===== src/rtl/bar_graph_pkg.sv =====
// Shared definitions for the bar-graph sequencer: register map,
// animation modes and CTRL field positions.
package bar_graph_pkg;

    localparam logic [1:0] REG_CTRL    = 2'd0;
    localparam logic [1:0] REG_PATTERN = 2'd1;
    localparam logic [1:0] REG_PERIOD  = 2'd2;
    localparam logic [1:0] REG_STATUS  = 2'd3;

    typedef enum logic [1:0] {
        MODE_STATIC = 2'd0,
        MODE_ROTATE = 2'd1,
        MODE_BOUNCE = 2'd2,
        MODE_COUNT  = 2'd3
    } mode_t;

    localparam int CTRL_EN      = 0;
    localparam int CTRL_MODE_LO = 1;
    localparam int CTRL_MODE_HI = 2;
    localparam int CTRL_BRI_LO  = 4;
    localparam int CTRL_BRI_HI  = 7;

endpackage


===== src/rtl/bar_graph_step.sv =====
// Next-frame function for one animation step; purely combinational
// so it can be checked over every (mode, frame, dir) combination.
module bar_graph_step
    import bar_graph_pkg::*;
(
    input  mode_t      mode,
    input  logic [7:0] frame,
    input  logic       dir,
    output logic [7:0] next_frame,
    output logic       next_dir
);

    always_comb begin
        next_frame = frame;
        next_dir   = dir;
        unique case (mode)
            MODE_STATIC: next_frame = frame;
            MODE_ROTATE: next_frame = {frame[6:0], frame[7]};
            MODE_BOUNCE: begin
                // Reverse at the end LED so the lit bit reflects off the edge
                if (!dir) begin
                    if (frame[7]) begin
                        next_dir   = 1'b1;
                        next_frame = frame >> 1;
                    end else begin
                        next_frame = frame << 1;
                    end
                end else begin
                    if (frame[0]) begin
                        next_dir   = 1'b0;
                        next_frame = frame << 1;
                    end else begin
                        next_frame = frame >> 1;
                    end
                end
            end
            MODE_COUNT:  next_frame = frame + 8'd1;
        endcase
    end

endmodule


===== src/rtl/bar_graph_seq_wb.sv =====
// Wishbone-controlled LED bar-graph sequencer: register file, step
// prescaler, frame animation and PWM dimming of the 8 LED outputs.
module bar_graph_seq_wb
    import bar_graph_pkg::*;
#(
    parameter int          ADDR_WIDTH     = 2,
    parameter int          DATA_WIDTH     = 16,
    parameter logic [15:0] DEFAULT_PERIOD = 16'd49999
) (
    input  logic                  clk,
    input  logic                  reset,
    output logic [7:0]            bar_graph,
    input  logic [ADDR_WIDTH-1:0] wbs_address,
    input  logic [DATA_WIDTH-1:0] wbs_writedata,
    output logic [DATA_WIDTH-1:0] wbs_readdata,
    input  logic                  wbs_strobe,
    input  logic                  wbs_write,
    input  logic                  wbs_cycle,
    output logic                  wbs_ack
);

    logic        enable;
    mode_t       mode;
    logic [3:0]  brightness;
    logic [7:0]  frame;
    logic        dir;
    logic [15:0] prescaler;
    logic [15:0] period;
    logic [3:0]  pwm_cnt;

    logic        req;
    logic        wr;
    logic        tick;
    logic [1:0]  sel;
    logic [15:0] wdata;
    logic [7:0]  step_frame;
    logic        step_dir;
    logic [15:0] rd_mux;

    assign sel   = wbs_address[1:0];
    assign wdata = wbs_writedata[15:0];
    assign req   = wbs_cycle & wbs_strobe & ~wbs_ack;
    assign wr    = req & wbs_write;
    assign tick  = enable && (prescaler == period);

    bar_graph_step u_step (
        .mode       (mode),
        .frame      (frame),
        .dir        (dir),
        .next_frame (step_frame),
        .next_dir   (step_dir)
    );

    always_comb begin
        rd_mux = 16'h0000;
        unique case (sel)
            REG_CTRL:    rd_mux = {8'h00, brightness, 1'b0, mode, enable};
            REG_PATTERN: rd_mux = {8'h00, frame};
            REG_PERIOD:  rd_mux = period;
            REG_STATUS:  rd_mux = {6'b0, enable, dir, frame};
        endcase
    end

    always_ff @(posedge clk) begin
        if (!reset) begin
            enable       <= 1'b0;
            mode         <= MODE_STATIC;
            brightness   <= 4'hF;
            frame        <= 8'h00;
            dir          <= 1'b0;
            prescaler    <= 16'h0000;
            period       <= DEFAULT_PERIOD;
            pwm_cnt      <= 4'h0;
            wbs_ack      <= 1'b0;
            wbs_readdata <= '0;
            bar_graph    <= 8'h00;
        end else begin
            wbs_ack <= req;
            if (req) begin
                wbs_readdata <= DATA_WIDTH'(rd_mux);
            end

            if (wr && sel == REG_CTRL) begin
                enable     <= wdata[CTRL_EN];
                mode       <= mode_t'(wdata[CTRL_MODE_HI:CTRL_MODE_LO]);
                brightness <= wdata[CTRL_BRI_HI:CTRL_BRI_LO];
            end

            if (wr && sel == REG_PERIOD) begin
                period <= wdata;
            end

            if (!enable) begin
                prescaler <= 16'h0000;
            end else if (wr && sel == REG_PERIOD) begin
                prescaler <= 16'h0000;
            end else if (tick) begin
                prescaler <= 16'h0000;
            end else begin
                prescaler <= prescaler + 16'd1;
            end

            // A host pattern load overrides any step due this cycle
            if (wr && sel == REG_PATTERN) begin
                frame <= wdata[7:0];
                dir   <= 1'b0;
            end else if (tick) begin
                frame <= step_frame;
                dir   <= step_dir;
            end

            pwm_cnt   <= pwm_cnt + 4'd1;
            bar_graph <= frame & {8{pwm_cnt <= brightness}};
        end
    end

endmodule


===== config.mk =====
export PLATFORM = asap7
export DESIGN_NAME = bar_graph_seq_wb
export DESIGN_NICKNAME = d
export VERILOG_FILES = /design/src/rtl/bar_graph_pkg.sv /design/src/rtl/bar_graph_step.sv /design/src/rtl/bar_graph_seq_wb.sv
export SDC_FILE = /design/constraint.sdc
export NUM_CORES = 1
export LEC_CHECK = 0
export BUFFER_PORTS_ARGS = -buffer_cell BUFx2_ASAP7_75t_R
export CORE_MARGIN = 3
export CORE_UTILIZATION = 50
export CORNER = TC
export CTS_CLUSTER_DIAMETER = 8
export DETAILED_ROUTE_END_ITERATION = 16
export HOLD_SLACK_MARGIN = 10.0
export MAX_ROUTING_LAYER = M5
export PLACE_DENSITY = 0.81
export SYNTH_ARGS = -nofsm -noshare
export SYNTH_HDL_FRONTEND = slang
export SYNTH_SLANG_ARGS = --single-unit

===== constraint.sdc =====
# times in ps, capacitances in fF
create_clock -name clk -period 420 [get_ports clk]
set_input_delay 21 -clock clk [delete_from_list [all_inputs] [get_ports clk]]
set_output_delay 21 -clock clk [all_outputs]
set_load 2 [all_outputs]

# Word-level counts from Yosys, hierarchy flattened
# Cells that the tools add are included.
# word_totals
reg_bits,77
inputBits,23
output_inout_bits,25
word_cells,51
# classes
add_sub_neg,3
magnitude_cmp,1
n_eq_ne,8
muxes,10
bitwise,7
reduce_logical,11
# ops
operator,count
16-bit case mux with 4 select lines,1
8-bit 2-to-1 mux,5
8-bit case mux with 3 select lines,1
"16-bit by 1-bit adder with 16-bit output, second input constant",1
16-bit equality test,1
"8-bit by 1-bit adder with 8-bit output, second input constant",1
8-bit AND,1
"2-bit equality test, second input constant",4
"4-bit by 1-bit adder with 4-bit output, second input constant",1
"2-bit by 1-bit equality test with 1-bit output, second input constant",2
4-bit less-or-equal comparator,1
1-bit logical AND,4
2-bit logical NOT,2
2-bit AND reduction,2
4-bit OR reduction,1
1-bit AND,3
1-bit 2-to-1 mux,3
1-bit inverter,3
"2-bit inequality test, second input constant",1
2-bit nonzero test,1
2-bit OR reduction,1

# Depth between registers and ports, before layout
# Gate-level depths: netlist (run 1).
# depth
depth_word,6
depth_mapped,7

# By module
# From an unflattened synthesis (run 1), not the netlist that was laid out.
# hier_totals
hier_cells,505
hier_area_um2,63.394
# modules_own_cells
mod,n_inst,cells_per_inst,area_each_um2,seq_area_each_um2
bar_graph_seq_wb,1,440,56.220,22.453
bar_graph_step,1,65,7.173,0.000

# Worst setup path before layout (run 1)
# Ideal clock, no wire load.
# synth_path
kind,flip-flop to flip-flop
startpoint,register prescaler[1]
endpoint,register prescaler[15]
setup_time_ps,15.0
t_arrival_ps,318.3
t_required_ps,405.0
path_slack_ps,86.7
path_stages_with_launch,7
path_buffers,0
period_less_slack_ps,333.3
path_cell_list,DFFHQNx1 > OR5x1 > OR5x1 > OR3x1 > OR3x1 > XOR2x2 > AND2x4
# synth_via
elab_chain_len,3
# synth_rtl
element,line_no,text
from (decl),bar_graph_seq_wb.sv:27,logic [15:0] prescaler;
from (signal assigned),bar_graph_seq_wb.sv:100,prescaler <= prescaler + 16'd1;
branches (longest 3 deep; another with 16-bit by 1-bit adder with 16-bit output),n/a,
# Several ways; the timed one is not identified.
# A chain may end at the register's enable or synchronous reset.

# Final worst setup path (run 1)
# layout_path
startpoint,register prescaler[0]
endpoint,register prescaler[1]
# Same word-level chain as after synthesis.

==> results of run 1 <==
[worst register-to-register path, stage by stage (launching register included)]
cell and delay [ps]:
DFFHQNx1 74, INVx1 24, AO222x2 46, OR4x1 38
OR3x1 66, AND4x1 71, AND2x2 44
[cells by family after synthesis]
kind of cell / Yosys count / synth area share (%)
and+or+nand+nor: 173 / 26.4
AOI/OAI and AO/OA: 122 / 23.4
buffers and inverters: 81 / 7.36
DFF: 77 / 37.9
xor gates and xnor gates: 18 / 4.87
[path summary, 6_finish.rpt]
kind / start / endpoint / slack [ps]
min reg2reg: wbs_readdata[0] / wbs_readdata[0] / 58
max: prescaler[0] / prescaler[1] / 57
min: wbs_writedata[8] / period[8] / 15
max reg2reg: prescaler[0] / prescaler[1] / 57
[registers in the layout (all words and copies together) (netlist names)]
signal,count
brightness,4
bar_graph,8
dir,1
mode,2
period,16
frame,8
enable,1
wbs_readdata,16
pwm_cnt,4
prescaler,16
wbs_ack,1
[per-layer routing]
| metal | GRT usage, % | up-vias |
|---|---|---|
| M1 | - | 1730 |
| M2 | 12.3 | 2258 |
| M3 | 9.49 | 294 |
| M4 | 1.36 | 50 |
| M5 | 2.38 | 0 |
| M6 | - | 0 |
| M7 | - | - |
[metrics by stage]
step | utilization, % | cells
final | 59.2 | 615
after global routing | 59.2 | 615
after CTS | 59.2 | 615
after detailed placement | 55.4 | 573
after global placement | 55.4 | 573
after floorplan | - | 471
[power groups by stage]
stage	registers [uW]	logic [uW]	clock network (uW)
finish	225	43.8	183
global route	226	46.0	191
CTS	225	43.8	184
detailed placement	235	39.7	0
global placement	234	39.2	0
floorplan	234	30.0	0
[cell type report]
cell class,count,share of cell area (%)
clock buffer,16,3.52
inverter,53,3.43
multi-input combinational,313,48.0
sequential,77,33.2
tap,78,3.36
timing repair buffer,78,8.52
[synthesized netlist by cell type (all sizes together)]
cell type   n
DFFHQN     77
INV        53
NAND2      46
AO21       35
OA211      29
BUF        28
OR3        28
OA21       25
OR2        22
AND2       20
NOR2       20
AND3       17
XOR2       10
OAI21       8
OR4         8
XNOR2       8
AND4        6
AOI211      6
AO221       4
OR5         4
AO22        3
AO32        3
OAI22       3
OA31        2
AO222       1
AO31        1
AOI21       1
NAND3       1
NOR3        1
OA222       1
[placed cells by master (no fill, tap or decap), drive strengths merged]
cell | synthesis | final
OA31 | 2 | 2
OAI21 | 8 | 8
AND3 | 17 | 17
OA211 | 29 | 29
DFFHQN | 77 | 77
AND2 | 20 | 20
NOR3 | 1 | 1
NAND3 | 1 | 1
OR2 | 22 | 22
AND4 | 6 | 6
AO221 | 4 | 4
OA21 | 25 | 25
OR5 | 4 | 4
NOR2 | 20 | 20
BUF | 28 | 94
AO31 | 1 | 1
OAI22 | 3 | 3
XNOR2 | 8 | 8
NAND2 | 46 | 46
OR4 | 8 | 8
AOI21 | 1 | 1
OR3 | 28 | 28
INV | 53 | 53
AO222 | 1 | 1
AO32 | 3 | 3
XOR2 | 10 | 10
AO22 | 3 | 3
OA222 | 1 | 1
AO21 | 35 | 35
AOI211 | 6 | 6
==> flow_summary.yaml, run 1 <==
power:
  p_switching_uw: 100
  p_per_area_nw_per_um2: 6690
  seq_power_share_pct: 49.8
  ir_worst_vdd_mv: 3.99
  clkPwrFrac_pct: 40.5
  power.leakage_uw: 0.0648
  p_int_uw: 352
  switching_share_pct: 22.1
  pwr-share-comb_pct: 9.7
  total_power_uw: 452
placement:
  post_dp_cell_area_um2: 63.3
  place_congestion: 0.688
  pre_cts_slack_ps: 57.8
  place_hpwl_um: 926
  io_buffers: 47
layout:
  final_cell_area_um2: 67.6
  antenna_cells: 0
  drive_gt1_share_pct: 39.7
  multiInputGateArea_um2: 32.4
  area_growth_pct: 14.1
  nFillCells: 573
  final-seq-area_um2: 22.5
  fin_nets: 555
timing:
  setup_ws_ps: 56.6
  slew_headroom_pct: 59.6
  period_share_pct: 86.5
  max_freq_mhz: 2750
  slew_violations: 0
  setup_tns_ps: 0
  hold_viol_final: 0
  setup_viol: 0
  rsz0062_at_grt: "no"
  min_period_ps: 363
  tightest_slew_ps: 129
  holdWs_ps: 14.9
  fin_skew_ps: 4.55
global_route:
  grt-ovfl-total: 0
  grt_pass1_vias: 3834
  grtUsageTotal_pct: 6.79
  grt_pass1_wl_um: 1950
  grt_max_degree: 36
detailed_routing:
  route.m4.wl_um: 132
  dr.pass1.iters: 4
  finalWirelength_um: 1240
  drc: 0
  m3_length_um: 553
  vias_per_cell: 7.04
  vias: 4332
  dr.first_iter.drc_count: 150
  detail-route-antenna-nets: 0
  m2_length_um: 487
  top_layer: "M5"
  wl_per_cell_um: 2.01
synthesis:
  synth_top_area_cell: "DFFHQNx1"
  synth_cell_types: 31
  synth_area_um2: 59.2
  syn_inst: 471
  ys_top_cells_by_area: "DFFHQNx1 38%, NAND2x1 6.8%, OA211x2 5.7%"
  yosysTopAreaCellShare_pct: 37.9
  ys_ff_latch: 77
  ys_warn_count: 1
  syn_avg_cell_area_um2: 0.126
  synth_nets: 494
  ys_seq_area_share_pct: 37.9
job:
  cap_violations: 0
die:
  core_area_um2: 114
  floorplan.die_area_um2: 285
  io_pins: 48
  core.rowCount: 39
  initial_core_util_pct: 51.8
  die_w_um: 16.9
  die_h_um: 16.9
cts:
  clk_latency_ps: 63
  cts_setup_buffers: 0
  cts-root-buf: "BUFx4"
  cts_tree: "done"
  cts_hold_buf: 26
  clk_path_buf_depth: 2
  cts_resized: 0
  htree_levels: 3
  cts-buffers-inserted: 9
  clk_pin_slew_ps: 24
  cts_sinks: 77
hold_path:
  whs_path_depth: 4
  hp-class: "in -> reg"
worst_setup_path:
  cpPeakStageDelay_ps: 74
  cp_max_fo: 16
  startpoint_type: "register"
  slowest_stage: "DFFHQNx1"
  path_depth: 6
  rr_worst_depth: 6
  cp.arrival_ps: 425
  cp.required_ps: 481
  crit_path_end_kind: "register"
  crit_chain: "INVx1 > AO222x2 > OR4x1 > OR3x1 > AND4x1 > AND2x2"
  worst-path-buf-inv: 1
  critPathKind: "reg -> reg"
  cp_top_family: "simple AND/OR/NAND/NOR gates"
outcome:
  status: "finished, final reports clean"
Power figures use the tool's default switching activity.
==> run 2: changes to the inputs <==
PLACE_DENSITY = 0.73   (was 0.81)
==> flow_summary.yaml, run 2 (synthesis gave the netlist of run 1 again) <==
outcome:
  status: "finished, final reports clean"
detailed_routing:
  dr.pass1.iters: 5
  m3_length_um: 540
  m2_length_um: 511
  wl_per_cell_um: 2.01
  detail-route-antenna-nets: 0
  vias_per_cell: 6.87
  route.m4.wl_um: 147
  vias: 4229
  finalWirelength_um: 1240
  dr.first_iter.drc_count: 102
  drc: 0
power:
  ir_worst_vdd_mv: 5.14
  p_per_area_nw_per_um2: 6760
  power.leakage_uw: 0.0649
timing:
  max_freq_mhz: 2740
  fin_skew_ps: 4.40
  slew_violations: 0
  rsz0062_at_grt: "no"
  setup_viol: 0
  tightest_slew_ps: 131
  min_period_ps: 365
  period_share_pct: 86.9
  slew_headroom_pct: 58.9
  setup_tns_ps: 0
  hold_viol_final: 0
worst_setup_path:
  cp_max_fo: 16
  startpoint_type: "register"
  cp.required_ps: 480
  crit_path_end_kind: "register"
  cp.arrival_ps: 425
  critPathKind: "reg -> reg"
cts:
  cts_sinks: 77
  cts-buffers-inserted: 9
  cts_tree: "done"
  clk_pin_slew_ps: 25
  cts_resized: 0
  cts-root-buf: "BUFx4"
  htree_levels: 3
  clk_latency_ps: 64
  clk_path_buf_depth: 2
layout:
  antenna_cells: 0
  area_growth_pct: 14.3
  final_cell_mix: "77 x DFFHQNx1, 76 x BUFx2, 53 x INVx1"
  final_common_cell: "DFFHQNx1"
  fin_nets: 556
  drive_gt1_share_pct: 39.8
  fin_cells: 616
  reg.largest.list: "period x16, prescaler x16, wbs_readdata x16"
die:
  die_w_um: 16.9
  initial_core_util_pct: 51.8
  core_area_um2: 114
  io_pins: 48
  core.rowCount: 39
  floorplan.die_area_um2: 285
  die_h_um: 16.9
placement:
  io_buffers: 47
  place_congestion: 0.631
  placed_cells: 572
  place_hpwl_um: 933
global_route:
  grt_pass1_wl_um: 1960
  grtUsageTotal_pct: 6.80
  grt-ovfl-total: 0
  grt_pass1_vias: 3890
  grt_max_degree: 36
job:
  cap_violations: 0
hold_path:
  hp-class: "in -> reg"
[run 2: path summary, 6_finish.rpt]
kind | from | to | slack, ps | depth (start not counted)
max reg2reg | prescaler[0] | prescaler[15] | 55 | 6
min | wbs_writedata[9] | period[9] | 13 | 4
min reg2reg | wbs_readdata[4] | wbs_readdata[4] | 58 | 1
max | prescaler[0] | prescaler[15] | 55 | 6
[run 2: critical path, stage by stage, from the launching register on]
cell and delay (ps):
DFFHQNx1 74, INVx1 23, AO222x2 46, OR4x1 38, OR3x1 65, AND4x1 71, AND2x4 40
[run 2: routing by layer]
metal	up-vias	GRT usage [%]	part of all wire, %
M3	221	9.19	44
M7	-	-	0
M1	1732	-	-
M4	33	2.11	12
M5	0	1.60	2.9
M6	0	-	0
M2	2243	12.7	41
[run 2: layout make-up]
type                            count  area [um2]
Timing Repair Buffer               79        5.82
Tap cell                           78        2.27
Multi-Input combinational cell    313        32.4
Clock buffer                       14        2.27
Clock inverter                      2       0.175
Sequential cell                    77        22.5
Inverter                           53        2.32
Fill cell                         612        46.6
[run 2: through the flow]
step	hold WS [ps]	util (%)	setup slack, ps	power, uW	instance area (um2)
5_1_grt	11.1	59.3	42.0	469	67.7
3_5_place_dp	57.1	55.3	59.3	274	63.2
2_1_floorplan	40.4	-	86.7	264	59.2
4_1_cts	11.9	59.1	55.1	459	67.6
6_report	13.3	59.3	55.0	458	67.7
3_3_place_gp	56.9	55.3	66.0	274	63.2
[run 2: power by group]
part / total (uW) / internal [uW] / switching (uW)
Sequential: 225 / 221 / 4.06
Combinational: 43.6 / 21.8 / 21.7
Clock: 189 / 110 / 78.6
[run 2: repair_timing]
action	CTS	global route
setup buffers	0	0
hold endpoints to repair	26	2
endpoints found under the setup margin	0	0
hold buffers	26	2
==> run 3: changes to the inputs <==
REMOVE_ABC_BUFFERS = 1   (was unset)
==> flow_summary.yaml, run 3 (synthesis gave the netlist of run 1 again) <==
timing:
  period_share_pct: 87.4
  setup_viol: 0
  rsz0062_at_grt: "no"
  hold_viol_final: 0
  min_period_ps: 367
  fin_skew_ps: 4.79
  slew_violations: 0
  tightest_slew_ps: 127
  max_freq_mhz: 2720
  slew_headroom_pct: 60.3
  setup_tns_ps: 0
global_route:
  grt_pass1_vias: 3832
  grt_max_degree: 36
  grt-ovfl-total: 0
  grt_pass1_wl_um: 1950
  grtUsageTotal_pct: 6.83
layout:
  drive_gt1_share_pct: 40.1
  fin_nets: 559
  final-seq-area_um2: 22.5
  finalCoreUtilization_pct: 59.2
  final_cell_area_um2: 67.7
  final_cell_mix: "77 x DFFHQNx1, 76 x BUFx2, 53 x INVx1"
  area_growth_pct: 14.3
  reg.largest.list: "period x16, prescaler x16, wbs_readdata x16"
  final_common_cell: "DFFHQNx1"
  nFillCells: 593
  antenna_cells: 0
  multiInputGateArea_um2: 32.4
cts:
  cts-root-buf: "BUFx4"
  clk_pin_slew_ps: 24
  cts_resized: 0
  cts_tree: "done"
  cts_sinks: 77
  clk_path_buf_depth: 2
  cts-buffers-inserted: 9
  htree_levels: 3
  cts_setup_buffers: 0
  clk_latency_ps: 65
detailed_routing:
  vias_per_cell: 7.00
  finalWirelength_um: 1250
  dr.first_iter.drc_count: 96
  route.m4.wl_um: 123
  detail-route-antenna-nets: 0
  m3_length_um: 553
  wl_per_cell_um: 2.02
  vias: 4334
  drc: 0
  m2_length_um: 534
  dr.pass1.iters: 4
worst_setup_path:
  reg2reg_from: "prescaler[0]"
  reg2reg_to: "prescaler[1]"
  startpoint_type: "register"
  critPathKind: "reg -> reg"
  crit_chain: "INVx1 > AO222x2 > OR4x1 > OR3x1 > AND4x1 > AND2x2"
  cp_max_fo: 16
  r2r_slack_ps: 53
  cp.required_ps: 481
  crit_path_end_kind: "register"
  cpPeakStageDelay_ps: 74
  cp.arrival_ps: 428
  rr_worst_depth: 6
  slowest_stage: "DFFHQNx1"
placement:
  post_dp_cell_area_um2: 63.5
  io_buffers: 47
  place_hpwl_um: 920
  place_congestion: 0.644
power:
  p_per_area_nw_per_um2: 6510
  seq_power_share_pct: 51.1
  clkPwrFrac_pct: 38.8
  ir_worst_vdd_mv: 3.19
  power.leakage_uw: 0.0650
  switching_share_pct: 23.9
  pwr-share-comb_pct: 10.1
  p_switching_uw: 105
  p_int_uw: 335
die:
  initial_core_util_pct: 51.8
  io_pins: 48
  core.rowCount: 39
  die_w_um: 16.9
  floorplan.die_area_um2: 285
  core_area_um2: 114
  die_h_um: 16.9
hold_path:
  min_from: "wbs_writedata[14]"
  whs_path_depth: 4
  hp-class: "in -> reg"
  whs_endpoint: "period[14]"
outcome:
  status: "finished, final reports clean"
job:
  cap_violations: 0
run 3: how the worst max path moves through the flow:
| stage | from | to |
|---|---|---|
| floorplan | wbs_ack | prescaler[10] |
| global placement | prescaler[0] | prescaler[1] |
| detailed placement | prescaler[0] | prescaler[1] |
| CTS | prescaler[0] | prescaler[1] |
| global route | prescaler[0] | prescaler[1] |
| finish | prescaler[0] | prescaler[1] |
run 3: metrics by stage:
step                      power [uW]  setup slack, ps  std cells  hold WS [ps]
final                            441             52.9        619          14.6
after global routing             452             43.6        619          11.8
after CTS                        442             54.0        617          11.1
after detailed placement         275             56.6        575          57.2
after global placement           274             63.0        575          56.8
after floorplan                  260             24.0        443          22.9
run 3: worst max-delay path, delay by kind of cell (launching register included):
kind / cells / cell delay (ps)
compound gates: 1 / 46
flops: 1 / 74
simple gates: 4 / 217
buf+inv: 1 / 23
run 3: final cells by class:
cell class / instances / share of cell area (%)
Clock buffer: 12 / 2.76
Clock inverter: 4 / 0.431
Inverter: 53 / 3.42
Multi-Input combinational cell: 313 / 47.9
Sequential cell: 77 / 33.2
Tap cell: 78 / 3.36
Timing Repair Buffer: 82 / 8.98
run 3: timing repair:
item,in CTS,in global routing
hold buffers,26,2
hold endpoints to repair,27,2
setup endpoints to repair,0,0
run 3: power by group through the flow:
stage	sequential (uW)	clock [uW]	combinational, uW
final	225	171	44.5
after global routing	225	179	47.0
after CTS	225	172	44.3
after global placement	234	0	39.9
after detailed placement	234	0	40.2
after floorplan	234	0	25.8
run 3: layer usage:
layer | track usage (%) | part of all wire [%]
M7 | - | 0
M6 | - | 0
M5 | 1.91 | 3.2
M4 | 1.44 | 9.8
M3 | 9.37 | 44
M2 | 12.9 | 43
